Note: the PDK is modified. The flow below ran on ASAP7 with modified .lib files, in which the cells' delays, pin capacitances and power were randomly rescaled. The results are therefore not those of the original ASAP7. The other PDK files (.lef, .gds, wire RC) are unchanged.

`src/rtl/mips_monitor_pkg.sv`:
```
// Shared types and constants for the MIPS run monitor and its optional PC history log.
package mips_monitor_pkg;

  typedef enum logic [1:0] {
    IDLE,
    RUN,
    DRAIN,
    DONE
  } monitor_state_t;

  typedef enum logic [2:0] {
    FC_NONE             = 3'd0,
    FC_V0_MISMATCH      = 3'd1,
    FC_TIMEOUT          = 3'd2,
    FC_STALL            = 3'd3,
    FC_DRAIN_TIMEOUT    = 3'd4,
    FC_EARLY_INACTIVE   = 3'd5,
    FC_MISALIGNED_STORE = 3'd6
  } fail_code_t;

  localparam logic [31:0] RESET_VECTOR = 32'hBFC0_0000;
  localparam int          HIST_DEPTH   = 8;
  localparam int          HIST_AW      = 3;

  function automatic logic [15:0] sat_inc16(input logic [15:0] v);
    return (v == 16'hFFFF) ? v : v + 16'd1;
  endfunction

endpackage

```
`src/rtl/mips_pc_history.sv`:
```
// Eight-deep ring of recently fetched PCs; index 0 reads the newest entry combinationally.
module mips_pc_history
  import mips_monitor_pkg::*;
(
  input  logic                 clk,
  input  logic                 rst_n,
  input  logic                 wr_en,
  input  logic [31:0]          wr_pc,
  input  logic [HIST_AW-1:0]   rd_index,
  output logic [31:0]          rd_pc
);

  logic [31:0]        ring_q [HIST_DEPTH];
  logic [31:0]        ring_d [HIST_DEPTH];
  logic [HIST_AW-1:0] wr_ptr_q, wr_ptr_d;

  always_comb begin
    ring_d   = ring_q;
    wr_ptr_d = wr_ptr_q;
    if (wr_en) begin
      ring_d[wr_ptr_q] = wr_pc;
      wr_ptr_d         = wr_ptr_q + 3'd1;
    end
  end

  always_ff @(posedge clk or negedge rst_n) begin
    if (!rst_n) begin
      wr_ptr_q <= '0;
      for (int i = 0; i < HIST_DEPTH; i++) ring_q[i] <= '0;
    end else begin
      wr_ptr_q <= wr_ptr_d;
      ring_q   <= ring_d;
    end
  end

  // wr_ptr points at the next free slot, so the newest entry sits one behind it.
  always_comb rd_pc = ring_q[wr_ptr_q - 3'd1 - rd_index];

endmodule

```
`src/rtl/mips_cpu_run_monitor.sv`:
```
// Observer beside mips_cpu_harvard: detects program end and reports done/pass/fail plus counters.
// Optional MIPS_RUN_MONITOR_HISTORY_EN adds an 8-entry fetch-address history (hist_index/hist_pc).
module mips_cpu_run_monitor
  import mips_monitor_pkg::*;
#(
  parameter logic [31:0] HALT_ADDR   = 32'h0000_0000,
  parameter int unsigned MAX_CYCLES  = 1000,
  parameter int unsigned STALL_LIMIT = 16,
  parameter int unsigned DRAIN_LIMIT = 8
) (
  input  logic        clk,
  input  logic        reset,
  input  logic        clk_enable,
  input  logic        active,
  input  logic [31:0] instr_address,
  input  logic [31:0] register_v0,
  input  logic        data_write,
  input  logic [31:0] data_address,
  input  logic        check_v0_en,
  input  logic [31:0] expected_v0,
  output logic        done,
  output logic        pass,
  output logic        fail,
  output logic [2:0]  fail_code,
  output logic [31:0] cycle_count,
  output logic [31:0] instr_count,
  output logic [15:0] store_count
`ifdef MIPS_RUN_MONITOR_HISTORY_EN
  ,
  input  logic [2:0]  hist_index,
  output logic [31:0] hist_pc
`endif
);

  monitor_state_t state_q, state_d;
  fail_code_t     fail_code_q, fail_code_d, err;
  logic           done_q, done_d;
  logic [31:0]    prev_addr_q, prev_addr_d;
  logic [31:0]    cycle_q, cycle_d;
  logic [31:0]    instr_q, instr_d;
  logic [31:0]    stall_q, stall_d;
  logic [31:0]    drain_q, drain_d;
  logic [15:0]    store_q, store_d;

  logic           addr_chg, bad_store, at_halt, v0_bad, in_exec;
  logic [31:0]    cyc_n, stall_n, drain_n;

  always_comb begin
    addr_chg  = (instr_address != prev_addr_q);
    bad_store = data_write && ((data_address & 32'h0000_0003) != 32'h0);
    at_halt   = (instr_address == HALT_ADDR);
    v0_bad    = check_v0_en && (register_v0 != expected_v0);
    in_exec   = (state_q == RUN) || (state_q == DRAIN);
    cyc_n     = cycle_q + 32'd1;
    stall_n   = addr_chg ? 32'd0 : stall_q + 32'd1;
    drain_n   = drain_q + 32'd1;
  end

  always_ff @(posedge clk or negedge reset) begin
    if (!reset) state_q <= IDLE;
    else        state_q <= state_d;
  end

  // Error priority within one cycle: bad store, then halt fetch, then the RUN-only checks.
  always_comb begin
    state_d = state_q;
    err     = FC_NONE;
    if (clk_enable) begin
      case (state_q)
        IDLE: if (active) state_d = RUN;
        RUN: begin
          if (bad_store)                  err     = FC_MISALIGNED_STORE;
          else if (at_halt)               state_d = DRAIN;
          else if (!active)               err     = FC_EARLY_INACTIVE;
          else if (stall_n >= STALL_LIMIT) err    = FC_STALL;
          else if (cyc_n >= MAX_CYCLES)   err     = FC_TIMEOUT;
        end
        DRAIN: begin
          if (bad_store) err = FC_MISALIGNED_STORE;
          else if (!active) begin
            state_d = DONE;
            if (v0_bad) err = FC_V0_MISMATCH;
          end
          else if (drain_n >= DRAIN_LIMIT) err = FC_DRAIN_TIMEOUT;
        end
        default: state_d = state_q;
      endcase
      if (err != FC_NONE) state_d = DONE;
    end
  end

  always_comb begin
    prev_addr_d = prev_addr_q;
    cycle_d     = cycle_q;
    instr_d     = instr_q;
    stall_d     = stall_q;
    drain_d     = drain_q;
    store_d     = store_q;
    done_d      = done_q;
    fail_code_d = fail_code_q;
    if (clk_enable && (state_q != DONE)) begin
      prev_addr_d = instr_address;
      if (in_exec) begin
        cycle_d = cyc_n;
        if (data_write) store_d = sat_inc16(store_q);
      end
      if (state_q == RUN) begin
        stall_d = stall_n;
        if (addr_chg) instr_d = instr_q + 32'd1;
      end
      if (state_q == DRAIN) drain_d = drain_n;
      if (state_d == DONE) begin
        done_d      = 1'b1;
        fail_code_d = err;
      end
    end
  end

  always_ff @(posedge clk or negedge reset) begin
    if (!reset) begin
      prev_addr_q <= '0;
      cycle_q     <= '0;
      instr_q     <= '0;
      stall_q     <= '0;
      drain_q     <= '0;
      store_q     <= '0;
      done_q      <= 1'b0;
      fail_code_q <= FC_NONE;
    end else begin
      prev_addr_q <= prev_addr_d;
      cycle_q     <= cycle_d;
      instr_q     <= instr_d;
      stall_q     <= stall_d;
      drain_q     <= drain_d;
      store_q     <= store_d;
      done_q      <= done_d;
      fail_code_q <= fail_code_d;
    end
  end

  always_comb begin
    done        = done_q;
    pass        = done_q && (fail_code_q == FC_NONE);
    fail        = done_q && (fail_code_q != FC_NONE);
    fail_code   = fail_code_q;
    cycle_count = cycle_q;
    instr_count = instr_q;
    store_count = store_q;
  end

`ifdef MIPS_RUN_MONITOR_HISTORY_EN
  logic hist_wr;
  assign hist_wr = clk_enable && in_exec && addr_chg;

  mips_pc_history u_hist (
    .clk      (clk),
    .rst_n    (reset),
    .wr_en    (hist_wr),
    .wr_pc    (instr_address),
    .rd_index (hist_index),
    .rd_pc    (hist_pc)
  );
`endif

endmodule

```
`config.mk`:
```
export PLATFORM = asap7
export DESIGN_NAME = mips_cpu_run_monitor
export DESIGN_NICKNAME = d
export VERILOG_FILES = /design/src/rtl/mips_monitor_pkg.sv /design/src/rtl/mips_pc_history.sv /design/src/rtl/mips_cpu_run_monitor.sv
export SDC_FILE = /design/constraint.sdc
export NUM_CORES = 1
export LEC_CHECK = 0
export ABC_AREA = 1
export BC_NLDM_LIB_FILES = /design/modified/asap7sc7p5t_AO_RVT_FF_nldm_211120.lib /design/modified/asap7sc7p5t_INVBUF_RVT_FF_nldm_220122.lib /design/modified/asap7sc7p5t_OA_RVT_FF_nldm_211120.lib /design/modified/asap7sc7p5t_SIMPLE_RVT_FF_nldm_211120.lib /design/modified/asap7sc7p5t_SEQ_RVT_FF_nldm_220123.lib
export BUFFER_PORTS_ARGS = -buffer_cell BUFx2_ASAP7_75t_R
export CORE_ASPECT_RATIO = 0.9
export CORE_MARGIN = 1
export CORE_UTILIZATION = 50
export CORNER = BC
export CTS_BUF_LIST = BUFx8_ASAP7_75t_R BUFx16f_ASAP7_75t_R
export DETAILED_ROUTE_END_ITERATION = 10
export PLACE_DENSITY = 0.72
export SETUP_SLACK_MARGIN = 10.0
export SLEW_MARGIN = 20
export SYNTH_ARGS = -nofsm -noshare
export SYNTH_HDL_FRONTEND = slang
export SYNTH_SLANG_ARGS = --single-unit
```
`constraint.sdc`:
```
# times in ps, capacitances in fF
create_clock -name clk -period 480 [get_ports clk]
set_input_delay 48 -clock clk [delete_from_list [all_inputs] [get_ports clk]]
set_output_delay 48 -clock clk [all_outputs]
set_load 1 [all_outputs]
```
`asap7_excerpts/config.mk`:
```
# Some lines of asap7/config.mk
# The design's config.mk overrides what is set with ?=.
export DONT_USE_CELLS          = *x1p*_ASAP7* *xp*_ASAP7*
export DONT_USE_CELLS          += SDF* ICG*
export PLACE_DENSITY ?= 0.60
export MIN_ROUTING_LAYER       ?= M2
export MIN_CLK_ROUTING_LAYER   ?= M4
export MAX_ROUTING_LAYER       ?= M7
```
`asap7_excerpts/tech.lef`:
```
# Some lines of asap7/lef/asap7_tech_1x_201209.lef
LAYER M1
  TYPE ROUTING ;
  DIRECTION VERTICAL ;
  PITCH 0.036 ;
  WIDTH 0.018 ;
END M1
LAYER M2
  TYPE ROUTING ;
  DIRECTION HORIZONTAL ;
  WIDTH 0.018 ;
  PITCH 0.045 0.036 ;
END M2
LAYER M3
  TYPE ROUTING ;
  DIRECTION VERTICAL ;
  PITCH 0.036 ;
  WIDTH 0.018 ;
END M3
LAYER M4
  TYPE ROUTING ;
  DIRECTION HORIZONTAL ;
  PITCH 0.048 ;
  WIDTH 0.024 ;
END M4
LAYER M5
  TYPE ROUTING ;
  DIRECTION VERTICAL ;
  PITCH 0.048 ;
  WIDTH 0.024 ;
END M5
LAYER M6
  TYPE ROUTING ;
  DIRECTION HORIZONTAL ;
  PITCH 0.064 ;
  WIDTH 0.032 ;
END M6
LAYER M7
  TYPE ROUTING ;
  DIRECTION VERTICAL ;
  PITCH 0.064 ;
  WIDTH 0.032 ;
  TYPE ROUTING ;
  DIRECTION VERTICAL ;
END M7
# Some lines of asap7/lef/asap7sc7p5t_28_R_1x_220121a.lef
SITE asap7sc7p5t
  CLASS CORE ;
  SIZE 0.054 BY 0.270 ;
END asap7sc7p5t
```
`asap7_excerpts/setRC.tcl`:
```
# Some lines of asap7/setRC.tcl
# Resistance in kohm and capacitance in fF, per um of wire. Final timing uses extracted values instead.
set_layer_rc -layer M2 -resistance 4.62311E-02 -capacitance 1.84542E-01
set_layer_rc -layer M3 -resistance 3.63251E-02 -capacitance 1.53955E-01
set_layer_rc -layer M4 -resistance 2.03083E-02 -capacitance 1.89434E-01
set_layer_rc -layer M5 -resistance 1.93005E-02 -capacitance 1.71593E-01
set_layer_rc -layer M6 -resistance 1.18619E-02 -capacitance 1.76146E-01
set_layer_rc -layer M7 -resistance 1.25311E-02 -capacitance 1.47030E-01
set_wire_rc -signal -resistance 3.23151E-02 -capacitance 1.73323E-01
set_wire_rc -clock -resistance 5.13971E-02 -capacitance 1.44549E-01
```
`asap7_excerpts/modified/cells.lib`:
```
/* Modified .lib (not the original ASAP7 values) */
/* An excerpt, not the whole library; the values are the modified ones that the flow read. It holds,
   for a selection of cell families, the type with the most instances after synthesis of the first
   run. It also covers part of the worst setup path after synthesis of the first run. Delay tables
   are given for some arcs of that path, cut to the rows and columns near its slews and loads. The
   other tables are samples, cut to their first index points. Units and nominal conditions, the same
   in each file, are given once. Other cells, attributes and tables are omitted. */
/* /design/modified/asap7sc7p5t_AO_RVT_FF_nldm_211120.lib (modified) */
library (asap7sc7p5t_AO_RVT_FF_nldm_211120) {
  delay_model : table_lookup;
  capacitive_load_unit (1,ff);
  leakage_power_unit : "1pW";
  time_unit : "1ps";
  voltage_unit : "1V";
  nom_voltage : 0.77;
  lu_table_template (delay_template_7x7_x1) {
    variable_1 : input_net_transition;
    variable_2 : total_output_net_capacitance;
  }
  cell (AO21x1_ASAP7_75t_R) {
    area : 0.08748;
    leakage_power () {
      value : 96.7778;
    }
    pin (Y) {
      direction : output;
      function : "(A1 * A2) + (B)";
      max_capacitance : 46.08;
    }
    pin (A1) {
      direction : input;
      capacitance : 0.675809;
    }
    pin (A2) {
      direction : input;
      capacitance : 0.691249;
    }
    pin (B) {
      direction : input;
      capacitance : 0.691565;
    }
  }
  cell (AOI21x1_ASAP7_75t_R) {
    area : 0.11664;
    pin (Y) {
      direction : output;
      function : "(!A1 * !B) + (!A2 * !B)";
      max_capacitance : 23.04;
      timing () {
        related_pin : "A2";
        timing_sense : negative_unate;
        timing_type : combinational;
        cell_fall (delay_template_7x7_x1) {
          index_1 ("10, 20, 40");
          index_2 ("0.72, 1.44, 2.88");
          values ( \
            "9.5622, 11.7473, 15.8049", \
            "11.3947, 13.8647, 18.3649", \
            "13.8381, 16.9481, 22.1805" \
          );
        }
      }
    }
    pin (A1) {
      direction : input;
      capacitance : 1.35137;
    }
    pin (A2) {
      direction : input;
      capacitance : 1.18785;
    }
    pin (B) {
      direction : input;
      capacitance : 1.35337;
    }
  }
}
/* /design/modified/asap7sc7p5t_INVBUF_RVT_FF_nldm_220122.lib (modified) */
library (asap7sc7p5t_INVBUF_RVT_FF_nldm_211120) {
  lu_table_template (delay_template_7x7_x1) {
    variable_1 : input_net_transition;
    variable_2 : total_output_net_capacitance;
  }
  cell (BUFx2_ASAP7_75t_R) {
    area : 0.0729;
    leakage_power () {
      value : 61.7548;
    }
    pin (Y) {
      direction : output;
      function : "A";
      max_capacitance : 92.16;
      timing () {
        related_pin : "A";
        timing_sense : positive_unate;
        timing_type : combinational;
        cell_rise (delay_template_7x7_x1) {
          index_1 ("5, 10, 20");
          index_2 ("1.44, 2.88, 5.76");
          values ( \
            "14.6296, 17.2662, 21.9415", \
            "16.3875, 19.0174, 23.6955", \
            "19.5028, 22.1162, 26.7825" \
          );
        }
      }
    }
    pin (A) {
      direction : input;
      capacitance : 0.657828;
    }
  }
  cell (INVx1_ASAP7_75t_R) {
    area : 0.04374;
    leakage_power () {
      value : 27.0714;
    }
    pin (Y) {
      direction : output;
      function : "!A";
      max_capacitance : 46.08;
      timing () {
        related_pin : "A";
        timing_sense : negative_unate;
        timing_type : combinational;
        cell_rise (delay_template_7x7_x1) {
          index_1 ("5, 10");
          index_2 ("0.72, 1.44");
          values ( \
            "6.69248, 9.2372", \
            "8.59699, 11.4041" \
          );
        }
      }
    }
    pin (A) {
      direction : input;
      capacitance : 0.936691;
    }
  }
}
/* /design/modified/asap7sc7p5t_OA_RVT_FF_nldm_211120.lib (modified) */
library (asap7sc7p5t_OA_RVT_FF_nldm_211120) {
  lu_table_template (delay_template_7x7_x1) {
    variable_1 : input_net_transition;
    variable_2 : total_output_net_capacitance;
  }
  cell (OAI21x1_ASAP7_75t_R) {
    area : 0.11664;
    leakage_power () {
      value : 105.311;
    }
    pin (Y) {
      direction : output;
      function : "(!A1 * !A2) + (!B)";
      max_capacitance : 46.08;
      timing () {
        related_pin : "A2";
        timing_sense : negative_unate;
        timing_type : combinational;
        cell_fall (delay_template_7x7_x1) {
          index_1 ("10, 20, 40, 80");
          index_2 ("1.44, 2.88, 5.76");
          values ( \
            "13.3655, 17.9005, 26.8603", \
            "15.739, 20.7175, 30.0066", \
            "19.1857, 25.077, 35.3817", \
            "23.4329, 30.9334, 43.5037" \
          );
        }
      }
    }
    pin (A1) {
      direction : input;
      capacitance : 1.2516;
    }
    pin (A2) {
      direction : input;
      capacitance : 1.08971;
    }
    pin (B) {
      direction : input;
      capacitance : 1.39268;
    }
  }
}
/* /design/modified/asap7sc7p5t_SIMPLE_RVT_FF_nldm_211120.lib (modified) */
library (asap7sc7p5t_SIMPLE_RVT_FF_nldm_250407) {
  lu_table_template (delay_template_7x7) {
    variable_1 : input_net_transition;
    variable_2 : total_output_net_capacitance;
  }
  power_lut_template (power_template_7x7) {
    variable_1 : input_transition_time;
    variable_2 : total_output_net_capacitance;
  }
  cell (AND2x2_ASAP7_75t_R) {
    area : 0.08748;
    cell_leakage_power : 73.1116;
    leakage_power () {
      value : 73.1116;
    }
    pin (Y) {
      direction : output;
      function : "(A * B)";
      max_capacitance : 92.16;
      timing () {
        related_pin : "A";
        timing_sense : positive_unate;
        timing_type : combinational;
        cell_fall (delay_template_7x7) {
          index_1 ("10, 20, 40, 80");
          index_2 ("1.44, 2.88, 5.76");
          values ( \
            "21.2718, 24.1825, 29.1358", \
            "25.5623, 28.4743, 33.4329", \
            "32.3553, 35.3958, 40.4624", \
            "41.9766, 45.2709, 50.5352" \
          );
        }
      }
    }
    pin (A) {
      direction : input;
      capacitance : 0.695598;
    }
    pin (B) {
      direction : input;
      capacitance : 0.709724;
    }
  }
  cell (NAND2x1_ASAP7_75t_R) {
    area : 0.08748;
    cell_leakage_power : 98.5808;
    leakage_power () {
      value : 98.5808;
    }
    pin (Y) {
      direction : output;
      function : "(!A) + (!B)";
      max_capacitance : 46.08;
      timing () {
        related_pin : "A";
        timing_sense : negative_unate;
        timing_type : combinational;
        cell_rise (delay_template_7x7) {
          index_1 ("10, 20, 40");
          index_2 ("1.44, 2.88");
          values ( \
            "14.0321, 18.852", \
            "18.0698, 23.0797", \
            "24.0743, 30.602" \
          );
        }
      }
      internal_power () {
        related_pin : "B";
        rise_power (power_template_7x7) {
          index_1 ("5, 10");
          index_2 ("0.72, 1.44");
          values ( \
            "0.33928, 0.370942", \
            "0.309443, 0.336914" \
          );
        }
      }
    }
    pin (A) {
      direction : input;
      capacitance : 1.42425;
    }
    pin (B) {
      direction : input;
      capacitance : 1.42633;
    }
  }
  cell (NOR2x1_ASAP7_75t_R) {
    area : 0.08748;
    cell_leakage_power : 45.4142;
    leakage_power () {
      value : 45.4142;
    }
    pin (Y) {
      direction : output;
      function : "(!A * !B)";
      max_capacitance : 46.08;
      internal_power () {
        related_pin : "B";
        rise_power (power_template_7x7) {
          index_1 ("5, 10, 20");
          index_2 ("0.72, 1.44, 2.88");
          values ( \
            "0.559466, 0.572395, 0.582794", \
            "0.545091, 0.555813, 0.569943", \
            "0.542551, 0.547991, 0.557003" \
          );
        }
      }
    }
    pin (A) {
      direction : input;
      capacitance : 1.43806;
    }
    pin (B) {
      direction : input;
      capacitance : 1.45753;
    }
  }
  cell (NOR2x2_ASAP7_75t_R) {
    area : 0.1458;
    pin (Y) {
      direction : output;
      function : "(!A * !B)";
      max_capacitance : 92.16;
      timing () {
        related_pin : "A";
        timing_sense : negative_unate;
        timing_type : combinational;
        cell_fall (delay_template_7x7) {
          index_1 ("20, 40, 80, 160");
          index_2 ("2.88, 5.76, 11.52");
          values ( \
            "15.8844, 20.6032, 28.9695", \
            "20.5064, 26.6292, 36.5885", \
            "26.6591, 34.716, 47.7765", \
            "35.0034, 45.4931, 62.7738" \
          );
        }
      }
    }
    pin (A) {
      direction : input;
      capacitance : 2.78297;
    }
    pin (B) {
      direction : input;
      capacitance : 2.93909;
    }
  }
  cell (OR4x1_ASAP7_75t_R) {
    area : 0.10206;
    cell_leakage_power : 75.802;
    leakage_power () {
      value : 75.802;
    }
    pin (Y) {
      direction : output;
      function : "(A) + (B) + (C) + (D)";
      max_capacitance : 46.08;
      timing () {
        related_pin : "A";
        timing_sense : positive_unate;
        timing_type : combinational;
        cell_rise (delay_template_7x7) {
          index_1 ("5, 10, 20");
          index_2 ("0.72, 1.44");
          values ( \
            "16.3119, 19.6799", \
            "18.6426, 22.0147", \
            "21.8554, 25.2947" \
          );
        }
      }
    }
    pin (A) {
      direction : input;
      capacitance : 0.867148;
    }
    pin (B) {
      direction : input;
      capacitance : 0.810011;
    }
    pin (C) {
      direction : input;
      capacitance : 0.808281;
    }
    pin (D) {
      direction : input;
      capacitance : 0.832185;
    }
  }
  cell (TIEHIx1_ASAP7_75t_R) {
    area : 0.04374;
    cell_leakage_power : 1.03782;
    leakage_power () {
      value : 1.03782;
    }
    pin (H) {
      direction : output;
      function : "1";
    }
  }
  cell (XOR2x2_ASAP7_75t_R) {
    area : 0.16038;
    cell_leakage_power : 154.566;
    leakage_power () {
      value : 154.566;
    }
    pin (Y) {
      direction : output;
      function : "(A * !B) + (!A * B)";
      max_capacitance : 92.16;
      timing () {
        related_pin : "A";
        timing_sense : non_unate;
        timing_type : combinational;
        cell_rise (delay_template_7x7) {
          index_1 ("20, 40, 80");
          index_2 ("1.44, 2.88");
          values ( \
            "49.5985, 54.3382", \
            "56.4995, 61.2018", \
            "66.6218, 71.3369" \
          );
        }
      }
    }
    pin (A) {
      direction : input;
      capacitance : 1.01574;
    }
    pin (B) {
      direction : input;
      capacitance : 1.10337;
    }
  }
}
/* /design/modified/asap7sc7p5t_SEQ_RVT_FF_nldm_220123.lib (modified) */
library (asap7sc7p5t_SEQ_RVT_FF_nldm_220123) {
  lu_table_template (delay_template_7x7) {
    variable_1 : input_net_transition;
    variable_2 : total_output_net_capacitance;
  }
  power_lut_template (passive_power_template_7x1) {
    variable_1 : input_transition_time;
  }
  cell (DFFASRHQNx1_ASAP7_75t_R) {
    area : 0.37908;
    leakage_power () {
      value : 131.563;
    }
    pin (QN) {
      direction : output;
      function : "IQN";
      max_capacitance : 46.08;
      timing () {
        related_pin : "CLK";
        timing_sense : non_unate;
        timing_type : rising_edge;
        cell_rise (delay_template_7x7) {
          index_1 ("5, 10");
          index_2 ("5.76, 11.52");
          values ( \
            "97.971, 126.781", \
            "100.641, 129.516" \
          );
        }
      }
    }
    pin (CLK) {
      direction : input;
      capacitance : 0.598751;
      internal_power () {
        when : "(!D * !RESETN * !SETN * !QN)";
        rise_power (passive_power_template_7x1) {
          index_1 ("5, 10");
          values ( \
            "0.34119, 0.336253" \
          );
        }
      }
    }
    pin (D) {
      direction : input;
      capacitance : 0.741881;
    }
    pin (RESETN) {
      direction : input;
      capacitance : 0.955462;
    }
    pin (SETN) {
      direction : input;
      capacitance : 1.38571;
    }
    ff (IQN,IQNN) {
      clear : "!SETN";
      clocked_on : "CLK";
      next_state : "!D";
      preset : "!RESETN";
    }
  }
}
```
# results with the modified .lib
======== Yosys cells after proc, flatten, opt, wreduce, memory -nomap -nowiden ========
Index checks and enable logic that the tools add are counted.
Widths: inputs -> output; s select.
storage, ports and cells
  input bits .............................. 134
  register bits ........................... 182
  output and inout bits ................... 86
  logic and storage cells ................. 64
cells by class
  bitwise operators ....................... 1
  $add $sub $neg .......................... 5
  reduce and logical (&&, ||, !) cells .... 18
  equal/unequal tests ..................... 7
  magnitude comparators ................... 3
  multiplexer cells ....................... 21
operator list
  cell                   number
  $add 32x1->32 const B  4
  $ne 32x32->1           2
  $ge 32x10->1 const B   1
  $ge 32x4->1 const B    1
  $ge 32x5->1 const B    1
  $logic_not 32->1       1
  $mux 32                1
  $reduce_bool 32->1     1
  $mux 3                 8
  $mux 2                 9
  $add 16x1->16 const B  1
  $eq 16x16->1 const B   1
  $reduce_and 2->1       4
  $pmux 2 s3             1
  $pmux 3 s2             1
  $reduce_bool 3->1      2
  $logic_and 1x1->1      5
  $eq 2x2->1 const B     2
  $reduce_and 4->1       1
  $logic_not 3->1        1
  $reduce_and 3->1       1
  $eq 2x1->1 const B     1
  $logic_not 2->1        1
  $ne 2x2->1 const B     1
  other kinds (3)        3

======== Depth between registers and ports, before layout ========
Gate-level depths: netlist of the first run.
  depth in word-level cells ............... 14
  mapped depth ............................ 20
  mapped depth without buffers ............ 19

======== Least setup slack after synthesis of the first run ========
Ideal clock, no wire load.
  path kind ............................... reg-to-reg
  from .................................... register cycle_q[0] (netlist: cycle_count[0])
  to ...................................... register done_q (netlist: done)
  setup time .............................. 29.7 ps
  data arrival time ....................... 517.0 ps
  path slack .............................. -66.6 ps
  required time ........................... 450.3 ps
  period minus slack after synthesis ...... 546.6 ps
  stages on the path, launching flop included .. 18
  path buffers ............................ 0
  path through ............................ DFFASRHQNx1 > NOR2x2 > NAND2x2 > NOR2x2 > NAND2x2 > NOR2x2 > NAND2x2 > NOR2x2 > XOR2x2 > NOR2x1 > NAND2x1 > NOR2x1 > NAND2x1 > AOI21x1 > NAND3x1 > OAI21x1 > AND2x2 > OAI21x1
on the way
  cells in the longest elaborated chain, start to end .. 14
RTL lines
  element                            RTL line                     source
  start, declared                    mips_cpu_run_monitor.sv:39   logic [31:0] cycle_q, cycle_d;
  start signal, assigned             mips_cpu_run_monitor.sv:131  cycle_q <= cycle_d;
  $add 32x1->32                      mips_cpu_run_monitor.sv:54   cyc_n = cycle_q + 32'd1;
  $ge 32x10->1                       mips_cpu_run_monitor.sv:76   else if (cyc_n >= MAX_CYCLES) err = FC_TIMEOUT;
  $mux 2                             mips_cpu_run_monitor.sv:76
  $mux 2                             mips_cpu_run_monitor.sv:75   else if (stall_n >= STALL_LIMIT) err = FC_STALL;
  $mux 3                             mips_cpu_run_monitor.sv:74   else if (!active) err = FC_EARLY_INACTIVE;
  $mux 3                             mips_cpu_run_monitor.sv:73   else if (at_halt) state_d = DRAIN;
  $mux 3                             mips_cpu_run_monitor.sv:72   if (bad_store) err = FC_MISALIGNED_STORE;
  $pmux 3 s2                         mips_cpu_run_monitor.sv:69   case (state_q)
  $mux 3                             mips_cpu_run_monitor.sv:68   if (clk_enable) begin
  $reduce_bool 3->1                  mips_cpu_run_monitor.sv:88   if (err != FC_NONE) state_d = DONE;
  $mux 2                             mips_cpu_run_monitor.sv:88
  $mux 2                             mips_cpu_run_monitor.sv:68
  $eq 2x2->1                         mips_cpu_run_monitor.sv:112  if (state_d == DONE) begin
  $reduce_and 2->1 (no source line)  -
  end signal, assigned               mips_cpu_run_monitor.sv:136  done_q <= done_d;
  end, declared                      mips_cpu_run_monitor.sv:37   logic done_q, done_d;
Every way passes these cells. The select of a mux whose other input is x is not followed.
A chain may end at the register's enable or synchronous reset.

======== Worst setup path after layout of the first run ========
  from .................................... register stall_q[0]
  to ...................................... register fail_code_q[2] (netlist: fail_code[2])
on the way
  cells in the longest elaborated chain, start to end .. 14
RTL lines
  element                            RTL line                     source
  start, declared                    mips_cpu_run_monitor.sv:41   logic [31:0] stall_q, stall_d;
  start signal, assigned             mips_cpu_run_monitor.sv:133  stall_q <= stall_d;
  $add 32x1->32                      mips_cpu_run_monitor.sv:55   stall_n = addr_chg ? 32'd0 : stall_q + 32'd1;
  $mux 32                            mips_cpu_run_monitor.sv:55
  $ge 32x5->1                        mips_cpu_run_monitor.sv:75
  $mux 2                             mips_cpu_run_monitor.sv:75
  $mux 3                             mips_cpu_run_monitor.sv:74
  $mux 3                             mips_cpu_run_monitor.sv:73
  $mux 3                             mips_cpu_run_monitor.sv:72
  $pmux 3 s2                         mips_cpu_run_monitor.sv:69
  $mux 3                             mips_cpu_run_monitor.sv:68
  $reduce_bool 3->1                  mips_cpu_run_monitor.sv:88
  $mux 2                             mips_cpu_run_monitor.sv:88
  $mux 2                             mips_cpu_run_monitor.sv:68
  $eq 2x2->1                         mips_cpu_run_monitor.sv:112
  $reduce_and 2->1 (no source line)  -
  end signal, assigned               mips_cpu_run_monitor.sv:137  fail_code_q <= fail_code_d;
  end, declared                      mips_cpu_run_monitor.sv:36   fail_code_t fail_code_q, fail_code_d, err;
Every way passes these cells. The select of a mux whose other input is x is not followed.

======== The excerpt's cells in the synthesized netlist of the first run ========
cells by type
  cell                           number  total area (um^2)
  NOR2x1                         320     27.994
  NAND2x1                        218     19.071
  DFFASRHQNx1                    182     68.993
  INVx1                          176     7.698
  XOR2x2                         98      15.717
  AO21x1                         97      8.486
  AND2x2                         73      6.386
  AOI21x1                        64      7.465
  OAI21x1                        37      4.316
  BUFx2                          32      2.333
  OR4x1                          14      1.429
  NOR2x2                         7       1.021
  TIEHIx1                        1       0.044
  types not in the excerpt (20)  229     28.664
  total                          1548    199.615

======== Slew, load and delay along the worst setup path after synthesis of the first run ========
Ideal clock, no wire load.
start of the path
  path kind ............................... reg-to-reg
  launch clock arrival .................... 0.0 ps
arc by arc
  cell         pins     edges       input transition (ps)  load (fF)  cell delay (ps)  arrival at the output (ps)
  DFFASRHQNx1  CLK->QN  rise->rise  0.0                    6.12       97.1             97.1
  NOR2x2       A->Y     rise->fall  80.3                   7.91       39.6             136.7
  NAND2x2      A->Y     fall->rise  47.5                   4.83       30.3             167.1
  NOR2x2       A->Y     rise->fall  34.8                   7.01       27.1             194.2
  NAND2x2      B->Y     fall->rise  33.1                   6.48       27.2             221.4
  NOR2x2       B->Y     rise->fall  33.8                   7.92       26.6             248.0
  NAND2x2      B->Y     fall->rise  35.0                   5.33       25.5             273.5
  NOR2x2       B->Y     rise->fall  31.0                   6.23       22.9             296.5
  XOR2x2       A->Y     fall->rise  29.8                   2.07       55.0             351.5
  NOR2x1       A->Y     rise->fall  20.6                   1.38       15.8             367.3
  NAND2x1      A->Y     fall->rise  17.5                   1.46       17.1             384.4
  NOR2x1       B->Y     rise->fall  19.6                   1.43       13.8             398.2
  NAND2x1      B->Y     fall->rise  19.0                   1.19       14.3             412.5
  AOI21x1      A2->Y    rise->fall  18.2                   2.63       17.1             429.6
  NAND3x1      A->Y     fall->rise  25.1                   2.75       23.6             453.2
  OAI21x1      A2->Y    rise->fall  35.2                   1.87       20.0             473.3
  AND2x2       A->Y     fall->fall  26.1                   2.03       28.8             502.1
  OAI21x1      A2->Y    fall->rise  13.9                   0.74       14.8             517.0
end of the path
  data arrival time ....................... 517.0 ps
  required time ........................... 450.3 ps
  path slack .............................. -66.6 ps

# results with the modified .lib
==> results of run 1 <==
[cell type report]
| cell class | count | area share [%] |
|---|---|---|
| tie | 182 | 3.01 |
| multi-input combinational | 1154 | 45.8 |
| clock inverter | 14 | 0.601 |
| inverter | 177 | 2.94 |
| timing repair buffer | 570 | 17.9 |
| tap | 138 | 1.52 |
| clock buffer | 18 | 2.13 |
| sequential | 182 | 26.1 |
[cell families after synthesis]
logic type             after synthesis  synth area share (%)
AO/OA/AOI/OAI                      236                  12.5
XOR/XNOR                           164                  13.2
other                                1                0.0219
flip-flops                         182                  34.6
buffers and inverters              211                  5.16
AND/OR/NAND/NOR                    754                  34.6
[what timing repair did]
action,in CTS,in global routing
setup buffers,15,13
hold buffers,36,1
gates resized for setup,7,4
endpoints found under the hold margin,96,1
pin swaps,14,16
setup endpoints to repair,16,18
[stage by stage]
| stage | hold slack, ps | std cells | total power, W | util, % | TNS, ps |
|---|---|---|---|---|---|
| 2_1_floorplan | 18.4 | 1729 | 0.00150 | - | -339 |
| 3_3_place_gp | 53.7 | 2339 | 0.00186 | 64.3 | -152 |
| 3_5_place_dp | 53.9 | 2339 | 0.00187 | 64.3 | -212 |
| 4_1_cts | 0.0778 | 2422 | 0.00255 | 67.2 | -270 |
| 5_1_grt | 2.32 | 2435 | 0.00262 | 67.6 | -500 |
| 6_report | 5.20 | 2435 | 0.00255 | 67.6 | -262 |
[how the worst max path moves through the flow]
stage                              start            to
after floorplan           cycle_count[0]          done
after global placement    cycle_count[2]          done
after detailed placement      stall_q[0]  fail_code[0]
after CTS                 cycle_count[1]  fail_code[2]
after global routing          stall_q[1]  fail_code[2]
final                         stall_q[0]  fail_code[2]
[cells in the mapped netlist, drive strengths merged (9+ instances only)]
library cell | instances | area (um^2)
AOI21 | 64 | 7.46
INV | 177 | 7.76
NAND2 | 224 | 19.9
DFFASRHQN | 182 | 69.0
NAND3 | 15 | 2.41
OAI21 | 37 | 4.32
XNOR2 | 66 | 10.6
OR4 | 14 | 1.43
AND5 | 9 | 1.05
AND2 | 73 | 6.39
NOR2 | 327 | 29.0
XOR2 | 98 | 15.7
AO21 | 97 | 8.49
BUF | 34 | 2.54
AND3 | 64 | 5.60
AND4 | 15 | 1.53
OA21 | 14 | 1.43
[worst min-delay path: cells and delay by family]
family | cells | cell delay, ps
buf+inv | 4 | 64
[report_power, final]
group | internal (W) | leakage [nW] | switching (W)
sequential | 0.000585 | 13.9 | 0.000103
clock | 0.000335 | 4.95 | 0.000322
combinational | 0.000612 | 138 | 0.000589
[sequential cells by signal, indices dropped and copies added (netlist names)]
name         flops
drain_q         32
store_count     16
instr_count     32
prev_addr_q     32
fail_code        3
stall_q         32
state_q          2
done             1
cycle_count     32
[per-layer routing]
layer / part of all wire [%] / wire [um] / up-vias
M1: - / - / 6171
M2: 37 / 1660 / 8535
M3: 50 / 2250 / 914
M4: 11 / 492 / 93
M5: 1.8 / 81 / 0
M6: 0 / 0 / 0
M7: 0 / 0 / -
==> results.sh, run 1 <==
export IMPL_crit_chain="NOR2x1, NAND2x1, NOR2x1, BUFx6f, BUFx3, NAND2x1, XOR2x2, AOI21x1, NOR2x1, NAND3x1, NOR2x1, NAND2x1, AOI21x1, NAND3x1, OAI21x1, BUFx3, AOI21x1, OAI21x1"
export IMPL_fmax_mhz=1910
export IMPL_syn_area_um2=200
export IMPL_path_delay_family="simple AND/OR/NAND/NOR gates"
export IMPL_vias_per_cell=6.45
export IMPL_area_delta_synth_final_pct=32.5
export IMPL_ir_drop_mv=6.88
export IMPL_fin_crit_sh_pct=109
export IMPL_final_cell_mix="331 x BUFx3, 319 x NOR2x1, 225 x BUFx2"
export IMPL_clock_sinks=182
export IMPL_cts_root_buffer="BUFx8"
export IMPL_grtUsagem4_pct=3.55
export IMPL_critical_path_depth=18
export IMPL_seq_area_um2=69.0
export IMPL_crit_type="flip-flop to flip-flop"
export IMPL_worst_pin_slew_ps=194
export IMPL_ios=220
export IMPL_drt_initial_drc_count=282
export IMPL_h_tree_depth=4
export IMPL_initial_core_util_pct=51.0
export IMPL_grt_pass1_wl_mm=7.20
export IMPL_r2r_slack_ps=-43
export IMPL_p_per_area_nw_per_um2=9630
export IMPL_rsz0062_at_grt="true"
export IMPL_grt_start_max_net_pins=63
export IMPL_portBuffers=189
export IMPL_multi_input_area_um2=121
export IMPL_critPathMaxFanout=4
export IMPL_drt_wl_total_mm=4.48
export IMPL_nNetsFinal=2418
export IMPL_die_h_um=21.0
export IMPL_grt_total_usage_pct=11.4
export IMPL_clock_skew_ps=7.25
export IMPL_async_flop_share_pct=100
export IMPL_yosysWarningCount=1
export IMPL_synth_avg_cell_area_um2=0.129
export IMPL_diodes=0
export IMPL_critical_path_most_common_cell="NOR2x1"
export IMPL_min_period_ps=523
export IMPL_r2r_start="stall_q[0]"
export IMPL_synth_cells=1548
export IMPL_failed_checks="setup timing"
export IMPL_max_stage_delay_ps=82
export IMPL_num_vias=15700
export IMPL_place_area_um2=252
export IMPL_status="finished with violations"
export IMPL_r2r_end="fail_code[2]"
export IMPL_grt_pass1_vias=14900
export IMPL_die_area_um2=483
export IMPL_setup_viol=13
export IMPL_critPathSlowestCell="DFFASRHQNx1"
export IMPL_firstDrtPassIters=3
export IMPL_slew_headroom_pct=39.4
export IMPL_wl_per_cell_um=1.84
export IMPL_fp_dieW_um=23.1
export IMPL_end_kind="flip-flop"
export IMPL_core_um2=391
export IMPL_path_clk_slew_ps=16
export IMPL_synth_top_flop_cell="DFFASRHQNx1"
export IMPL_ant_nets=0
export IMPL_final_hold_viol_count=0
export IMPL_hp_class="primary input to async pin"
export IMPL_fin_ws_ps=-43.4
export IMPL_synth_cell_type_count=33
export IMPL_dp_slack_ps=-32.8
export IMPL_layout_cells_most_common="BUFx3"
export IMPL_drive_gt1_share_pct=38.7
export IMPL_grtUsagem2_pct=26.3
export IMPL_crit_arrival_ps=568
export IMPL_cap_violations=0
export IMPL_slew_viol_final=0
export IMPL_drc=0
export IMPL_required_ps=525
export IMPL_fin_area_um2=264
export IMPL_numCtsBuffers=17
export IMPL_worst_setup_path_start_kind="flip-flop"
export IMPL_reg2reg_depth=18
export IMPL_clock_latency_ps=76
export IMPL_gp_congestion=0.575
export IMPL_use_m3_pct=23.7
export IMPL_busiest_layer="M2"
export IMPL_hpwl_mm=3.53
export IMPL_cts_tree="built"
export IMPL_ys_seq_elements=182
export IMPL_cts_buffer_depth=2
export IMPL_p_leak_nw=157
export IMPL_worst_path_buf_inv=3
export IMPL_grt_overflow_total=0
export IMPL_fp_row_count=69
export IMPL_fill_cells=2082
export IMPL_ys_seq_area_share_pct=34.6
Note: power is estimated with default switching activity, not from simulation.
==> run 2, diff against run 1 <==
--- a/config.mk
+++ b/config.mk
@@ -15,7 +15,6 @@
 export CTS_BUF_LIST = BUFx8_ASAP7_75t_R BUFx16f_ASAP7_75t_R
 export DETAILED_ROUTE_END_ITERATION = 10
 export PLACE_DENSITY = 0.72
-export SETUP_SLACK_MARGIN = 10.0
 export SLEW_MARGIN = 20
 export SYNTH_ARGS = -nofsm -noshare
 export SYNTH_HDL_FRONTEND = slang
# results with the modified .lib
==> results.sh, run 2 (synthesis results as in run 1) <==
export IMPL_fin_crit_sh_pct=109
export IMPL_ir_drop_mv=4.86
export IMPL_wl_per_cell_um=1.81
export IMPL_grt_total_usage_pct=11.3
export IMPL_area_delta_synth_final_pct=33.2
export IMPL_place_area_um2=253
export IMPL_initial_core_util_pct=51.0
export IMPL_fin_util_pct=67.9
export IMPL_h_tree_depth=4
export IMPL_drive_gt1_share_pct=38.9
export IMPL_hpwl_mm=3.50
export IMPL_drc=0
export IMPL_fp_dieW_um=23.1
export IMPL_num_vias=15700
export IMPL_slew_headroom_pct=44.0
export IMPL_crit_arrival_ps=569
export IMPL_fmax_mhz=1900
export IMPL_hp_class="primary input to async pin"
export IMPL_r2r_start="prev_addr_q[1]"
export IMPL_final_hold_viol_count=0
export IMPL_clock_latency_ps=77
export IMPL_numCtsBuffers=17
export IMPL_worst_pin_slew_ps=179
export IMPL_worst_setup_path_start_kind="flip-flop"
export IMPL_status="finished with violations"
export IMPL_diodes=0
export IMPL_fill_cells=2054
export IMPL_die_h_um=21.0
export IMPL_cap_violations=0
export IMPL_place_inst=2355
export IMPL_rsz0062_at_grt="true"
export IMPL_grt_pass1_wl_mm=7.11
export IMPL_crit_type="flip-flop to flip-flop"
export IMPL_crit_start="prev_addr_q[1]"
export IMPL_cts_root_buffer="BUFx8"
export IMPL_critPathSlowestCell="DFFASRHQNx1"
export IMPL_crit_chain="XOR2x2, NAND2x1, NOR2x1, NAND2x1, NOR2x1, NAND2x1, BUFx6f, AOI21x1, NOR2x1, NAND2x1, NOR2x1, NAND3x1, AOI21x1, NAND3x1, OAI21x1, AOI21x1, OAI21x1"
export IMPL_fin_area_um2=266
export IMPL_required_ps=524
export IMPL_grt_pass1_vias=14700
export IMPL_cts_tree="built"
export IMPL_gp_congestion=0.580
export IMPL_ant_nets=0
export IMPL_end_kind="flip-flop"
export IMPL_path_clk_slew_ps=15
export IMPL_max_stage_delay_ps=90
export IMPL_dp_slack_ps=-36.7
export IMPL_min_period_ps=525
export IMPL_nNetsFinal=2425
export IMPL_firstDrtPassIters=4
export IMPL_final_cell_mix="335 x BUFx3, 317 x NOR2x1, 222 x BUFx2"
export IMPL_ios=220
export IMPL_fin_ws_ps=-45.1
export IMPL_core_um2=391
export IMPL_worst_path_buf_inv=1
export IMPL_clock_sinks=182
export IMPL_clock_skew_ps=9.08
export IMPL_slew_viol_final=0
export IMPL_finalPower_w=0.00256
export IMPL_p_leak_nw=158
export IMPL_failed_checks="setup timing"
export IMPL_die_area_um2=483
export IMPL_vias_per_cell=6.42
export IMPL_fp_row_count=69
export IMPL_layout_cells_most_common="BUFx3"
export IMPL_critPathMaxFanout=12
export IMPL_p_per_area_nw_per_um2=9650
export IMPL_grt_start_max_net_pins=71
export IMPL_portBuffers=189
export IMPL_drt_wl_total_mm=4.41
export IMPL_cts_buffer_depth=2
export IMPL_path_delay_family="simple AND/OR/NAND/NOR gates"
export IMPL_fin_cells=2442
export IMPL_drt_initial_drc_count=217
export IMPL_grt_overflow_total=0
export IMPL_setup_viol=13
-- run 2: path summary, 6_finish.rpt --
kind	slack (ps)	depth (start not counted)	end
worst max-delay path	-45	17	fail_code[1]
worst min-delay path	3	4	instr_count[10]
worst max register to register	-45	17	fail_code[1]
worst min register to register	73	1	instr_count[7]
max in group asynchronous	352	6	stall_q[19]
min in group clk	5	3	prev_addr_q[30]
-- run 2: cell type report --
type	instances	area, um^2	area share, %
sequential	182	69.0	26.0
inverter	177	7.81	2.94
tie	182	7.96	3.00
clock buffer	21	6.30	2.37
timing repair buffer	577	48.6	18.3
tap	138	4.02	1.51
clock inverter	11	0.904	0.340
multi-input combinational	1154	121	45.6
-- run 2: layer usage --
layer / vias up / wire length (um) / global-route usage (%)
M5: 0 / 71 / 1.70
M7: - / 0 / 0
M2: 8617 / 1690 / 26.4
M4: 84 / 440 / 3.34
M6: 0 / 0 / 0
M1: 6186 / - / -
M3: 782 / 2200 / 23.3
-- run 2: what timing repair did --
action	in CTS	in global routing
cloned	0	0
endpoints found under the hold margin	78	0
resized for setup	4	10
setup endpoints to repair	13	15
pin swaps	21	33
hold buffers	34	0
setup buffers	12	8
-- run 2: per-stage QoR --
step / hold WS, ps / TNS [ps]
2_1_floorplan: 18.4 / -339
3_3_place_gp: 46.0 / -222
3_5_place_dp: 47.5 / -252
4_1_cts: 0.00488 / -263
5_1_grt: 2.32 / -498
6_report: 3.41 / -304
-- run 2: worst register-to-register path, stage delays in order (launching register included) --
cell and delay, ps:
DFFASRHQNx1 90, XOR2x2 61, NAND2x1 21, NOR2x1 20, NAND2x1 19, NOR2x1 17
NAND2x1 26, BUFx6f 29, AOI21x1 21, NOR2x1 16, NAND2x1 14, NOR2x1 20
NAND3x1 14, AOI21x1 23, NAND3x1 20, OAI21x1 32, AOI21x1 29, OAI21x1 21
-- run 2: power by group --
| group | internal [W] | total, W | switching [W] | leakage (nW) |
|---|---|---|---|---|
| logic | 0.000626 | 0.00122 | 0.000590 | 139 |
| clock network | 0.000361 | 0.000655 | 0.000294 | 5.03 |
| registers | 0.000586 | 0.000693 | 0.000108 | 13.9 |
